===== config.mk =====
export PLATFORM = asap7
export DESIGN_NAME = mbist_mem_responder
export DESIGN_NICKNAME = d
export VERILOG_FILES = /design/src/rtl/mbist_pkg.sv /design/src/rtl/mbist_fault_cam.sv /design/src/rtl/mbist_mem_responder.sv
export SDC_FILE = /design/constraint.sdc
export NUM_CORES = 1
export LEC_CHECK = 0
export BUFFER_PORTS_ARGS = -buffer_cell BUFx2_ASAP7_75t_R
export CAP_MARGIN = 20
export CORE_MARGIN = 1.5
export CORE_UTILIZATION = 54
export CORNER = TC
export DETAILED_ROUTE_END_ITERATION = 10
export PLACE_DENSITY_LB_ADDON = 0.2
export SETUP_SLACK_MARGIN = 40.0
export SLEW_MARGIN = 5
export SYNTH_ARGS = -nofsm -noshare
export SYNTH_HDL_FRONTEND = slang
export SYNTH_SLANG_ARGS = --single-unit

===== constraint.sdc =====
# times in ps, capacitances in fF
create_clock -name clk -period 1580 [get_ports clk]
set_clock_uncertainty 15 [all_clocks]
set_input_delay 158 -clock clk [delete_from_list [all_inputs] [get_ports clk]]
set_output_delay 158 -clock clk [all_outputs]
set_load 2 [all_outputs]

===== src/rtl/mbist_pkg.sv =====
// Shared definitions for the MBIST memory responder: bank encodings,
// the fault-table entry layout, the FSM state type and the per-entry overlay.
package mbist_pkg;

    localparam int DEFAULT_NUM_FAULTS = 8;

    // One-hot bank selects; any other pattern is an invalid access.
    localparam logic [1:0] BANK0 = 2'b01;
    localparam logic [1:0] BANK1 = 2'b10;

    typedef struct packed {
        logic       en;
        logic [1:0] bank;
        logic [9:0] row;
        logic [9:0] col;
        logic [7:0] mask;
        logic [7:0] val;
    } fault_entry_t;

    typedef enum logic {
        ST_CLEAR,
        ST_READY
    } state_t;

    // Replace the masked bits of data with the stuck values.
    function automatic logic [7:0] apply_fault(input logic [7:0] data,
                                               input logic [7:0] mask,
                                               input logic [7:0] val);
        return (data & ~mask) | (val & mask);
    endfunction

    // Increment that sticks at all-ones instead of wrapping.
    function automatic logic [31:0] sat_inc(input logic [31:0] cnt, input logic en);
        return (en && (cnt != 32'hFFFF_FFFF)) ? cnt + 32'd1 : cnt;
    endfunction

endpackage


===== src/rtl/mbist_fault_cam.sv =====
// Fault table: one write port, plus a purely combinational lookup that
// matches every entry in parallel and overlays the stuck bits onto the
// background value. Later (higher-index) entries override earlier ones per bit.
module mbist_fault_cam
    import mbist_pkg::*;
#(
    parameter int NUM_FAULTS = DEFAULT_NUM_FAULTS
) (
    input  logic                          clk,
    input  logic                          wr_en,
    input  logic [$clog2(NUM_FAULTS)-1:0] wr_idx,
    input  fault_entry_t                  wr_entry,
    input  logic [1:0]                    lk_bank,
    input  logic [9:0]                    lk_row,
    input  logic [9:0]                    lk_col,
    input  logic [7:0]                    lk_data,
    output logic [7:0]                    ovl_data
);

    fault_entry_t entries [NUM_FAULTS];

    // Table write; the new entry is visible to lookups from the next cycle.
    // NOTE: the table has no reset -- the owner's CLEAR sweep zeroes it one
    // entry per cycle, which keeps this a plain RAM-style array. Non-blocking
    // assignment here so a same-cycle lookup still reads the old entry.
    always_ff @(posedge clk) begin
        if (wr_en) begin
            entries[wr_idx] <= wr_entry;
        end
    end

    // Parallel match; iterating upward lets the highest matching index win.
    // NOTE: ovl_data gets its default before the loop so no path leaves it
    // unassigned, which would otherwise infer a latch.
    always_comb begin
        ovl_data = lk_data;
        for (int i = 0; i < NUM_FAULTS; i++) begin
            if (entries[i].en && (entries[i].bank == lk_bank) &&
                (entries[i].row == lk_row) && (entries[i].col == lk_col)) begin
                ovl_data = apply_fault(ovl_data, entries[i].mask, entries[i].val);
            end
        end
    end

endmodule


===== src/rtl/mbist_mem_responder.sv =====
// Behavioural memory stand-in for MBIST: two background registers, a
// programmable stuck-bit fault table, a read pipeline of RD_LAT stages,
// saturating access counters and an invalid-bank error pulse.
module mbist_mem_responder
    import mbist_pkg::*;
#(
    parameter int NUM_FAULTS = DEFAULT_NUM_FAULTS,
    parameter int RD_LAT     = 1
) (
    input  logic                          clk,
    input  logic                          rst,
    input  logic                          ce,
    input  logic                          we,
    input  logic [9:0]                    row_addr,
    input  logic [9:0]                    col_addr,
    input  logic [1:0]                    bank_addr,
    input  logic [7:0]                    data_w,
    output logic [7:0]                    data_r,
    input  logic                          cfg_we,
    input  logic [$clog2(NUM_FAULTS)-1:0] cfg_idx,
    input  logic                          cfg_en,
    input  logic [1:0]                    cfg_bank,
    input  logic [9:0]                    cfg_row,
    input  logic [9:0]                    cfg_col,
    input  logic [7:0]                    cfg_mask,
    input  logic [7:0]                    cfg_val,
    output logic                          ready,
    output logic                          bank_err,
    output logic [31:0]                   wr_cnt,
    output logic [31:0]                   rd_cnt,
    output logic [31:0]                   hit_cnt
);

    localparam int IDX_W = $clog2(NUM_FAULTS);

    state_t            state, state_nxt;
    logic [IDX_W-1:0]  clr_idx, clr_idx_nxt;
    logic              cam_we;
    logic [IDX_W-1:0]  cam_idx;
    fault_entry_t      cam_entry;

    logic       bank_ok, acc_wr, acc_rd, acc_bad, rd_any, hit;
    logic [7:0] bg0, bg1, bg_sel, ovl_data, rd_word;

    logic       pipe_vld [RD_LAT];
    logic [7:0] pipe_dat [RD_LAT];

    // Access decode: nothing is serviced until the table sweep has finished.
    assign ready   = (state == ST_READY);
    assign bank_ok = (bank_addr == BANK0) || (bank_addr == BANK1);
    assign acc_wr  = ready && ce && we  && bank_ok;
    assign acc_rd  = ready && ce && !we && bank_ok;
    assign acc_bad = ready && ce && !bank_ok;
    assign rd_any  = ready && ce && !we;
    assign bg_sel  = (bank_addr == BANK1) ? bg1 : bg0;
    assign rd_word = bank_ok ? ovl_data : 8'h00;
    assign hit     = acc_rd && (ovl_data != bg_sel);
    assign data_r  = pipe_dat[RD_LAT-1];

    mbist_fault_cam #(
        .NUM_FAULTS (NUM_FAULTS)
    ) u_cam (
        .clk      (clk),
        .wr_en    (cam_we),
        .wr_idx   (cam_idx),
        .wr_entry (cam_entry),
        .lk_bank  (bank_addr),
        .lk_row   (row_addr),
        .lk_col   (col_addr),
        .lk_data  (bg_sel),
        .ovl_data (ovl_data)
    );

    // FSM state and clear-sweep index.
    always_ff @(posedge clk) begin
        if (rst) begin
            state   <= ST_CLEAR;
            clr_idx <= '0;
        end else begin
            state   <= state_nxt;
            clr_idx <= clr_idx_nxt;
        end
    end

    // Next state and table write-port steering: CLEAR owns the port, READY
    // hands it to the configuration interface.
    always_comb begin
        state_nxt   = state;
        clr_idx_nxt = clr_idx;
        cam_we      = 1'b0;
        cam_idx     = cfg_idx;
        cam_entry   = '{en: cfg_en, bank: cfg_bank, row: cfg_row, col: cfg_col,
                        mask: cfg_mask, val: cfg_val};
        unique case (state)
            ST_CLEAR: begin
                cam_we      = 1'b1;
                cam_idx     = clr_idx;
                cam_entry   = '0;
                clr_idx_nxt = clr_idx + 1'b1;
                if (clr_idx == IDX_W'(NUM_FAULTS - 1)) begin
                    state_nxt = ST_READY;
                end
            end
            ST_READY: begin
                cam_we = cfg_we;
            end
            default: begin
                state_nxt = ST_CLEAR;
            end
        endcase
    end

    // Background registers; faults never touch these, they only overlay reads.
    always_ff @(posedge clk) begin
        if (rst) begin
            bg0 <= 8'h00;
            bg1 <= 8'h00;
        end else if (acc_wr) begin
            if (bank_addr == BANK1) bg1 <= data_w;
            else                    bg0 <= data_w;
        end
    end

    // Read pipeline; each stage only loads when its input is valid, so the
    // last stage doubles as the holding register behind data_r.
    always_ff @(posedge clk) begin
        if (rst) begin
            for (int i = 0; i < RD_LAT; i++) begin
                pipe_vld[i] <= 1'b0;
                pipe_dat[i] <= 8'h00;
            end
        end else begin
            pipe_vld[0] <= rd_any;
            if (rd_any) pipe_dat[0] <= rd_word;
            for (int i = 1; i < RD_LAT; i++) begin
                pipe_vld[i] <= pipe_vld[i-1];
                if (pipe_vld[i-1]) pipe_dat[i] <= pipe_dat[i-1];
            end
        end
    end

    // Saturating counters and the invalid-bank pulse.
    always_ff @(posedge clk) begin
        if (rst) begin
            wr_cnt   <= 32'd0;
            rd_cnt   <= 32'd0;
            hit_cnt  <= 32'd0;
            bank_err <= 1'b0;
        end else begin
            wr_cnt   <= sat_inc(wr_cnt, acc_wr);
            rd_cnt   <= sat_inc(rd_cnt, acc_rd);
            hit_cnt  <= sat_inc(hit_cnt, hit);
            bank_err <= acc_bad;
        end
    end

endmodule


==> reports/qor.yml, run 1 <==
synth:
  synth.top_cell.area_share: 0.394
  dominantRegCellSynth: "DFFHQNx1"
  ys_ff_latch: 437
  yosys.area_share.adder: 0
  postSynthCellCount: 2537
  synthTopCellsByArea: "DFFHQNx1 (39%), AO21x1 (11%), NOR2x1 (11%)"
  synthXorXnorAreaFrac: 0.0634
  mappedNetlistNets: 2614
  avgSynthCellArea_um2: 0.128
  synth-compound-area-share: 0.206
  synth-seq-area-share: 0.394
  synth_comb_area_leader: "simple AND/OR/NAND/NOR gates"
  yosys.area.top_type: "DFFHQNx1"
  synth-simple-area-share: 0.274
  synth-async-reset-ratio: 0
  yosysWarnings: 1
  ys_types: 38
  syn-cell-area_um2: 324
job:
  maxCapViolCount: 0
layout:
  seqCellArea_um2: 127
  multi_input_area_um2: 176
  num-fill-cells: 2996
  n_antenna_cell: 0
  num-nets-final: 2683
  syn2layout_area_growth_pct: 6.22
  drive_above_1_share: 0.230
power_and_ir_drop:
  powerDensity_nw_per_um2: 2710
  power_frac_seq: 0.518
  power_switching_uw: 263
  switching_share: 0.283
  report.power.total_uw: 931
  p_int_uw: 667
  p_clk_frac: 0.278
  power_frac_comb: 0.204
  p_leak_nw: 312
  irDropWorstVdd_v: 0.000993
die:
  io_pins: 183
  core_area_um2: 594
  start_util: 0.545
  die_h_um: 27.5
  dieArea_um2: 755
  die_w_um: 27.5
  num_rows: 90
sta:
  tightest_slew_ps: 257
  rsz0062_at_grt: "no"
  relSlewSlack: 0.196
  fin_crit_sh: 0.467
  fmax_mhz: 1360
  slew_viol_final: 0
  period_needed_ps: 737
  layout_setup_ws_ps: 843
  hold_violations: 0
  fin_setup_tns_ps: 0
  finalSetupViolations: 0
worst_setup_path:
  worst-path-max-fanout: 61
  cp-start-kind: "input port"
  cp.required_ps: 1645
  arrival_ps: 802
  worst_setup_path_end_kind: "flop"
  path_class: "in2reg"
drt:
  routed-wl-m3_mm: 3.76
  wirelength_mm: 8.13
  wl_per_cell_um: 2.90
  vias_per_cell: 8.46
  drt_pre_antenna_iters: 4
  drc: 0
  route.m4.wl_mm: 1.04
  ant_nets: 0
  num_vias: 23700
  drtIter0Drc: 639
  wl_m2_mm: 3.16
global_route:
  grt_pass1_wl_mm: 11.9
  grt.overflow.total: 0
  grt_pass1_vias: 20400
  grt_util_all_layers: 0.123
  grt_max_degree: 92
outcome:
  outcome: "finished, final reports clean"
clock_tree:
  post-cts-setup-buffers: 0
  cts-resized-gates: 0
  h-tree-depth: 1
  cts-buffers-inserted: 26
  cts_tree: "done"
  cts-root-buf: "BUFx8"
  cts_max_path_buffers: 3
  ctsHoldBuffers: 0
  clk_latency_ps: 100
  path_clk_slew_ps: 17
  cts_sinks: 437
placed_design:
  gp_congestion: 0.621
  dpl_worst_slack_ps: 754
  portBuffers: 182
  post-dp-hpwl_mm: 5.75
min_path:
  min_path_type: "reg2reg"
[power by group through the flow]
stage                     combinational (mW)  clock, mW  sequential, mW
after CTS                              0.188      0.259           0.482
final                                  0.190      0.259           0.482
after detailed placement               0.187          0           0.493
after global routing                   0.197      0.269           0.484
after global placement                 0.185          0           0.492
after floorplan                        0.171          0           0.484
[placed cells by master (no fill, tap or decap), types with 44 or more instances in the layout]
cell type / netlist / layout
NOR2x1: 397 / 397
OR3x1: 77 / 77
XNOR2x2: 112 / 112
DFFHQNx1: 437 / 437
OR4x1: 65 / 65
OR5x1: 44 / 44
OR2x2: 49 / 49
BUFx2: 145 / 182
AND3x1: 123 / 123
AO21x1: 405 / 405
INVx1: 203 / 202
AND2x2: 86 / 86
NAND2x1: 92 / 92
[through the flow]
step	instance area, µm²	hold slack [ps]	util	std cells
after CTS	344	42.8	0.578	2806
after detailed placement	332	42.9	0.559	2758
after global placement	332	41.7	0.559	2758
final	344	43.6	0.578	2806
after floorplan	324	39.2	-	2537
after global routing	344	44.5	0.578	2806
[cells by family after synthesis]
kind of cell	Yosys count
XOR/XNOR	128
buffers and inverters	355
AO/OA/AOI/OAI	647
AND/OR/NAND/NOR	970
flip-flops	437
[worst paths after layout]
check	from	end	slack, ps	cells past startpoint
max reg2reg	hit_cnt[1]	hit_cnt[15]	903	11
min	rd_cnt[31]	rd_cnt[31]	44	1
min reg2reg	rd_cnt[31]	rd_cnt[31]	44	1
max	bank_addr[0]	hit_cnt[21]	843	14
[flip-flops by register name, summed over array words and instances (netlist names)]
name	count
bank_err	1
bg0	8
bg1	8
clr_idx	3
hit_cnt	32
pipe_dat	8
rd_cnt	32
ready	1
u_cam.entries	312
wr_cnt	32
[cells in the mapped netlist (17+ instances only)]
cell / n
BUFx2: 145
NOR2x1: 397
AND3x1: 123
AO22x1: 17
OR5x1: 44
OA21x2: 24
AO32x1: 29
OR2x2: 49
OR4x1: 65
INVx1: 203
AND2x2: 86
XNOR2x2: 112
AOI21x1: 25
AOI22x1: 17
NAND2x1: 92
OR3x1: 77
OAI21x1: 30
AO21x1: 405
DFFHQNx1: 437
OA211x2: 29
[worst max-delay path, stage by stage]
cell     delay, ps
BUFx2           52
XNOR2x2         50
OR4x1           37
OR4x1           66
NOR2x1          61
AO32x1          53
AOI21x1         13
OA21x2          24
OA211x2         34
OR4x1           38
OR4x1           38
BUFx3           58
NAND2x1         45
OA211x2         34
[final cells by class]
class                      count  area share
tap                          180      0.0153
clock inverter                13     0.00572
multi-input combinational   1745       0.512
timing repair buffer         193      0.0422
inverter                     203      0.0259
clock buffer                  35      0.0282
sequential                   437       0.371
[per-layer routing]
metal	share of wire	global-route usage	up-vias
M7	0	0	-
M6	0	0	0
M5	0.021	0.0181	0
M4	0.13	0.0359	176
M3	0.46	0.240	1775
M2	0.39	0.305	13000
M1	-	-	8841
(Power assumes the default switching activity.)
==> run 2, diff against run 1 <==
Settings changed: ABC_AREA set to 1.
Clock period 1580 ps to 670 ps, I/O delays scaled along.
==> reports/qor.yml, run 2 <==
synth:
  synth.top_cell.area_share: 0.345  # was 0.394
  synth-async-reset-ratio: 0  # unchanged
  postSynthCellCount: 2981  # was 2,537
  yosysMostFrequentCell: "DFFHQNx1"  # unchanged
  mappedNetlistNets: 3058  # was 2,614
  avgSynthCellArea_um2: 0.124  # was 0.128 µm²
  yosys.area.top_type: "DFFHQNx1"  # unchanged
  ys_ff_latch: 437  # unchanged
  syn-cell-area_um2: 369  # was 324 µm²
  synthTopCellsByArea: "DFFHQNx1 (35%), OAI21x1 (9.7%), NOR2x1 (6.2%)"  # was DFFHQNx1 (39%), AO21x1 (11%), NOR2x1 (11%)
  dominantRegCellSynth: "DFFHQNx1"  # unchanged
  yosysWarnings: 1  # unchanged
  synth-seq-area-share: 0.345  # was 0.394
  ys_types: 42  # was 38
  ys_top_cells_by_count: "DFFHQNx1 (437), INVx1 (421), OAI21x1 (307), NOR2x1 (261), OR3x1 (213)"  # was DFFHQNx1 (437), AO21x1 (405), NOR2x1 (397), INVx1 (203), BUFx2 (145)
placed_design:
  portBuffers: 182  # unchanged
  dpl_worst_slack_ps: 47.1  # was 754 ps
  place_area_um2: 378  # was 332 µm²
  gp_congestion: 0.618  # was 0.621
  post-dp-hpwl_mm: 6.73  # was 5.75 mm
layout:
  seqCellArea_um2: 127  # about the same
  largest_reg_flops: 312  # unchanged
  mostFrequentLayoutCell: "DFFHQNx1"  # unchanged
  n_antenna_cell: 0  # unchanged
  num-nets-final: 3165  # was 2,683
  layout_common_cells: "DFFHQNx1 (436), INVx1 (419), OAI21x1 (307), NOR2x1 (261), BUFx2 (214)"  # was DFFHQNx1 (437), AO21x1 (405), NOR2x1 (397), INVx1 (202), BUFx2 (182)
  drive_above_1_share: 0.199  # was 0.230
  final_util: 0.576  # was 0.578
  fin_area_um2: 390  # was 344 µm²
  syn2layout_area_growth_pct: 5.61  # was 6.22%
  multi_input_area_um2: 208  # was 176 µm²
  regMostFlops: "u_cam.entries"  # unchanged
  num-fill-cells: 3618  # was 2,996
sta:
  relSlewSlack: 0.123  # was 0.196
  fin_setup_tns_ps: 0  # unchanged
  fin_crit_sh: 0.859
  hold_violations: 0  # unchanged
  tightest_slew_ps: 281  # was 257 ps
  period_needed_ps: 575
  layout_setup_ws_ps: 94.8  # was 843 ps
  finalSetupViolations: 0  # unchanged
  holdWs_ps: 3.96  # was 43.6 ps
  slew_viol_final: 0  # unchanged
  fmax_mhz: 1740
  rsz0062_at_grt: "no"  # unchanged
min_path:
  min_path_type: "in2reg"  # was reg2reg
clock_tree:
  clk_latency_ps: 103  # was 100 ps
  ctsHoldBuffers: 24  # was 0
  post-cts-setup-buffers: 0  # unchanged
  h-tree-depth: 1  # unchanged
  cts-root-buf: "BUFx8"  # unchanged
  cts_tree: "done"  # unchanged
  cts_sinks: 437  # unchanged
  cts-resized-gates: 0  # unchanged
  cts-buffers-inserted: 25  # was 26
  cts_max_path_buffers: 3  # unchanged
  path_clk_slew_ps: 18  # was 17 ps
global_route:
  grt_util_m2: 0.272  # was 0.305
  grt.overflow.total: 0  # unchanged
  grt_use_m3: 0.280  # was 0.240
  grt_pass1_vias: 23800  # was 20,400
  grt_use_m4: 0.0194  # was 0.0359
  grt_max_degree: 197  # was 92
  grt_pass1_wl_mm: 13.5  # was 11.9 mm
  grt_util_all_layers: 0.125  # was 0.123
  top_usage_layer: "M3"  # was M2
worst_setup_path:
  r2r_end: "hit_cnt[1]"  # was hit_cnt[15]
  worst-path-max-fanout: 12  # was 61
  cp-start-kind: "flop"  # was input port
  crit_start: "u_cam.entries[0][16]"  # was bank_addr[0]
  timing.rr.start: "u_cam.entries[0][16]"  # was hit_cnt[1]
  arrival_ps: 640  # was 802 ps
  cp.required_ps: 735  # was 1645 ps
  critical_path.most_common_cell: "OAI21x1"  # was OR4x1
  path_cells: "OAI21x1 -> INVx1 -> NAND2x1 -> NOR2x1 -> NAND2x2 -> NOR2x2 -> NAND2x2 -> NOR2x2 -> NOR2x1 -> NAND2x1 -> AOI21x1 -> OAI21x1 -> AOI21x1 -> OAI21x1 -> AOI22x1 -> NAND2x1 -> OAI21x1 -> OAI21x1 -> NOR2x2"  # was BUFx2 -> XNOR2x2 -> OR4x1 -> OR4x1 -> NOR2x1 -> AO32x1 -> AOI21x1 -> OA21x2 -> OA211x2 -> OR4x1 -> OR4x1 -> BUFx3 -> NAND2x1 -> OA211x2
  critPathMaxStageDelay_ps: 81  # was 66 ps
  crit_path_top_delay_cell: "DFFHQNx1"  # was OR4x1
  crit_end: "hit_cnt[1]"  # was hit_cnt[21]
  worst_setup_path_end_kind: "flop"  # unchanged
  path_class: "reg2reg"  # was in2reg
  reg2reg_slack_ps: 95  # was 903 ps
  r2r_cells: 19  # was 11
die:
  die_h_um: 29.1  # was 27.5 µm
  num_rows: 96  # was 90
  dieArea_um2: 849  # was 755 µm²
  core_area_um2: 676  # was 594 µm²
  start_util: 0.546  # was 0.545
  die_w_um: 29.1  # was 27.5 µm
  io_pins: 183  # unchanged
drt:
  vias_per_cell: 7.83  # was 8.46
  wirelength_mm: 9.13  # was 8.13 mm
  drtIter0Drc: 524  # was 639
  drc: 0  # unchanged
  num_vias: 26200  # was 23,700
  ant_nets: 0  # unchanged
  wl_per_cell_um: 2.73  # was 2.90 µm
  drt_pre_antenna_iters: 4  # unchanged
power_and_ir_drop:
  irDropWorstVdd_v: 0.00271  # was 0.000993 V
  powerDensity_nw_per_um2: 4600  # was 2710 nW/µm²
  p_clk_frac: 0.315  # was 0.278
  p_leak_nw: 355  # was 312 nW
  p_int_mw: 1.29  # was 667 µW
  power_frac_comb: 0.155  # was 0.204
  power_frac_seq: 0.530  # was 0.518
  switching_share: 0.278  # was 0.283
  power_switching_uw: 499  # was 263 µW
job:
  maxCapViolCount: 0  # unchanged
outcome:
  outcome: "finished, final reports clean"  # unchanged
run 2: changes by cell type after synthesis, sizes merged, moves of 65 or more:
cell / change
AOI21: +68
AO21: -253
NOR2: -106
INV: +223
OR3: +136
OAI21: +277
NAND2: +137
AND3: +65
run 2: power by group through the flow:
stage	Sequential (mW)	Combinational (mW)	Clock (mW)
after floorplan	0.970	0.233	0
after global placement	0.976	0.271	0
after detailed placement	0.978	0.274	0
after CTS	0.951	0.276	0.565
after global routing	0.953	0.288	0.586
final	0.950	0.278	0.564
run 2: through the flow:
stage	power, mW	std cells
global route	1.83	3346
global placement	1.25	3275
CTS	1.79	3343
detailed placement	1.25	3275
floorplan	1.20	2981
finish	1.79	3346
run 2: critical path, delay by kind of cell (launching register included):
kind,cells,cell delay [ps]
buffers and inverters,1,14
AOI/OAI and AO/OA,8,213
DFF,1,81
and+or+nand+nor,10,217
run 2: final cells by class:
type	instances	area share
Clock inverter	7	0.00157
Clock buffer	37	0.0230
Timing Repair Buffer	241	0.0480
Tap cell	241	0.0180
Sequential cell	437	0.327
Inverter	426	0.0482
Multi-Input combinational cell	1957	0.534
run 2: routing by layer:
layer	routed length (µm)	up-vias
M7	0	-
M6	0	0
M5	332	0
M4	769	274
M3	4830	1508
M2	3200	14500
M1	-	9944
run 2: worst min-delay path by stage:
stage | start | to | slack [ps] | cells after the start
CTS | cfg_mask[4] | u_cam.entries[5][12] | 0.2 | 3
detailed placement | u_cam.entries[7][1] | u_cam.entries[7][1] | 37 | 1
floorplan | u_cam.entries[7][1] | u_cam.entries[7][1] | 35 | 1
global placement | u_cam.entries[7][1] | u_cam.entries[7][1] | 36 | 1
finish | cfg_mask[2] | u_cam.entries[7][10] | 4 | 3
global route | cfg_mask[6] | u_cam.entries[5][14] | 0.5 | 3
run 2: cell families after synthesis:
family          synth area share
buf+inv                   0.0906
compound gates             0.204
simple gates               0.305
xor+xnor                  0.0547
flops                      0.345
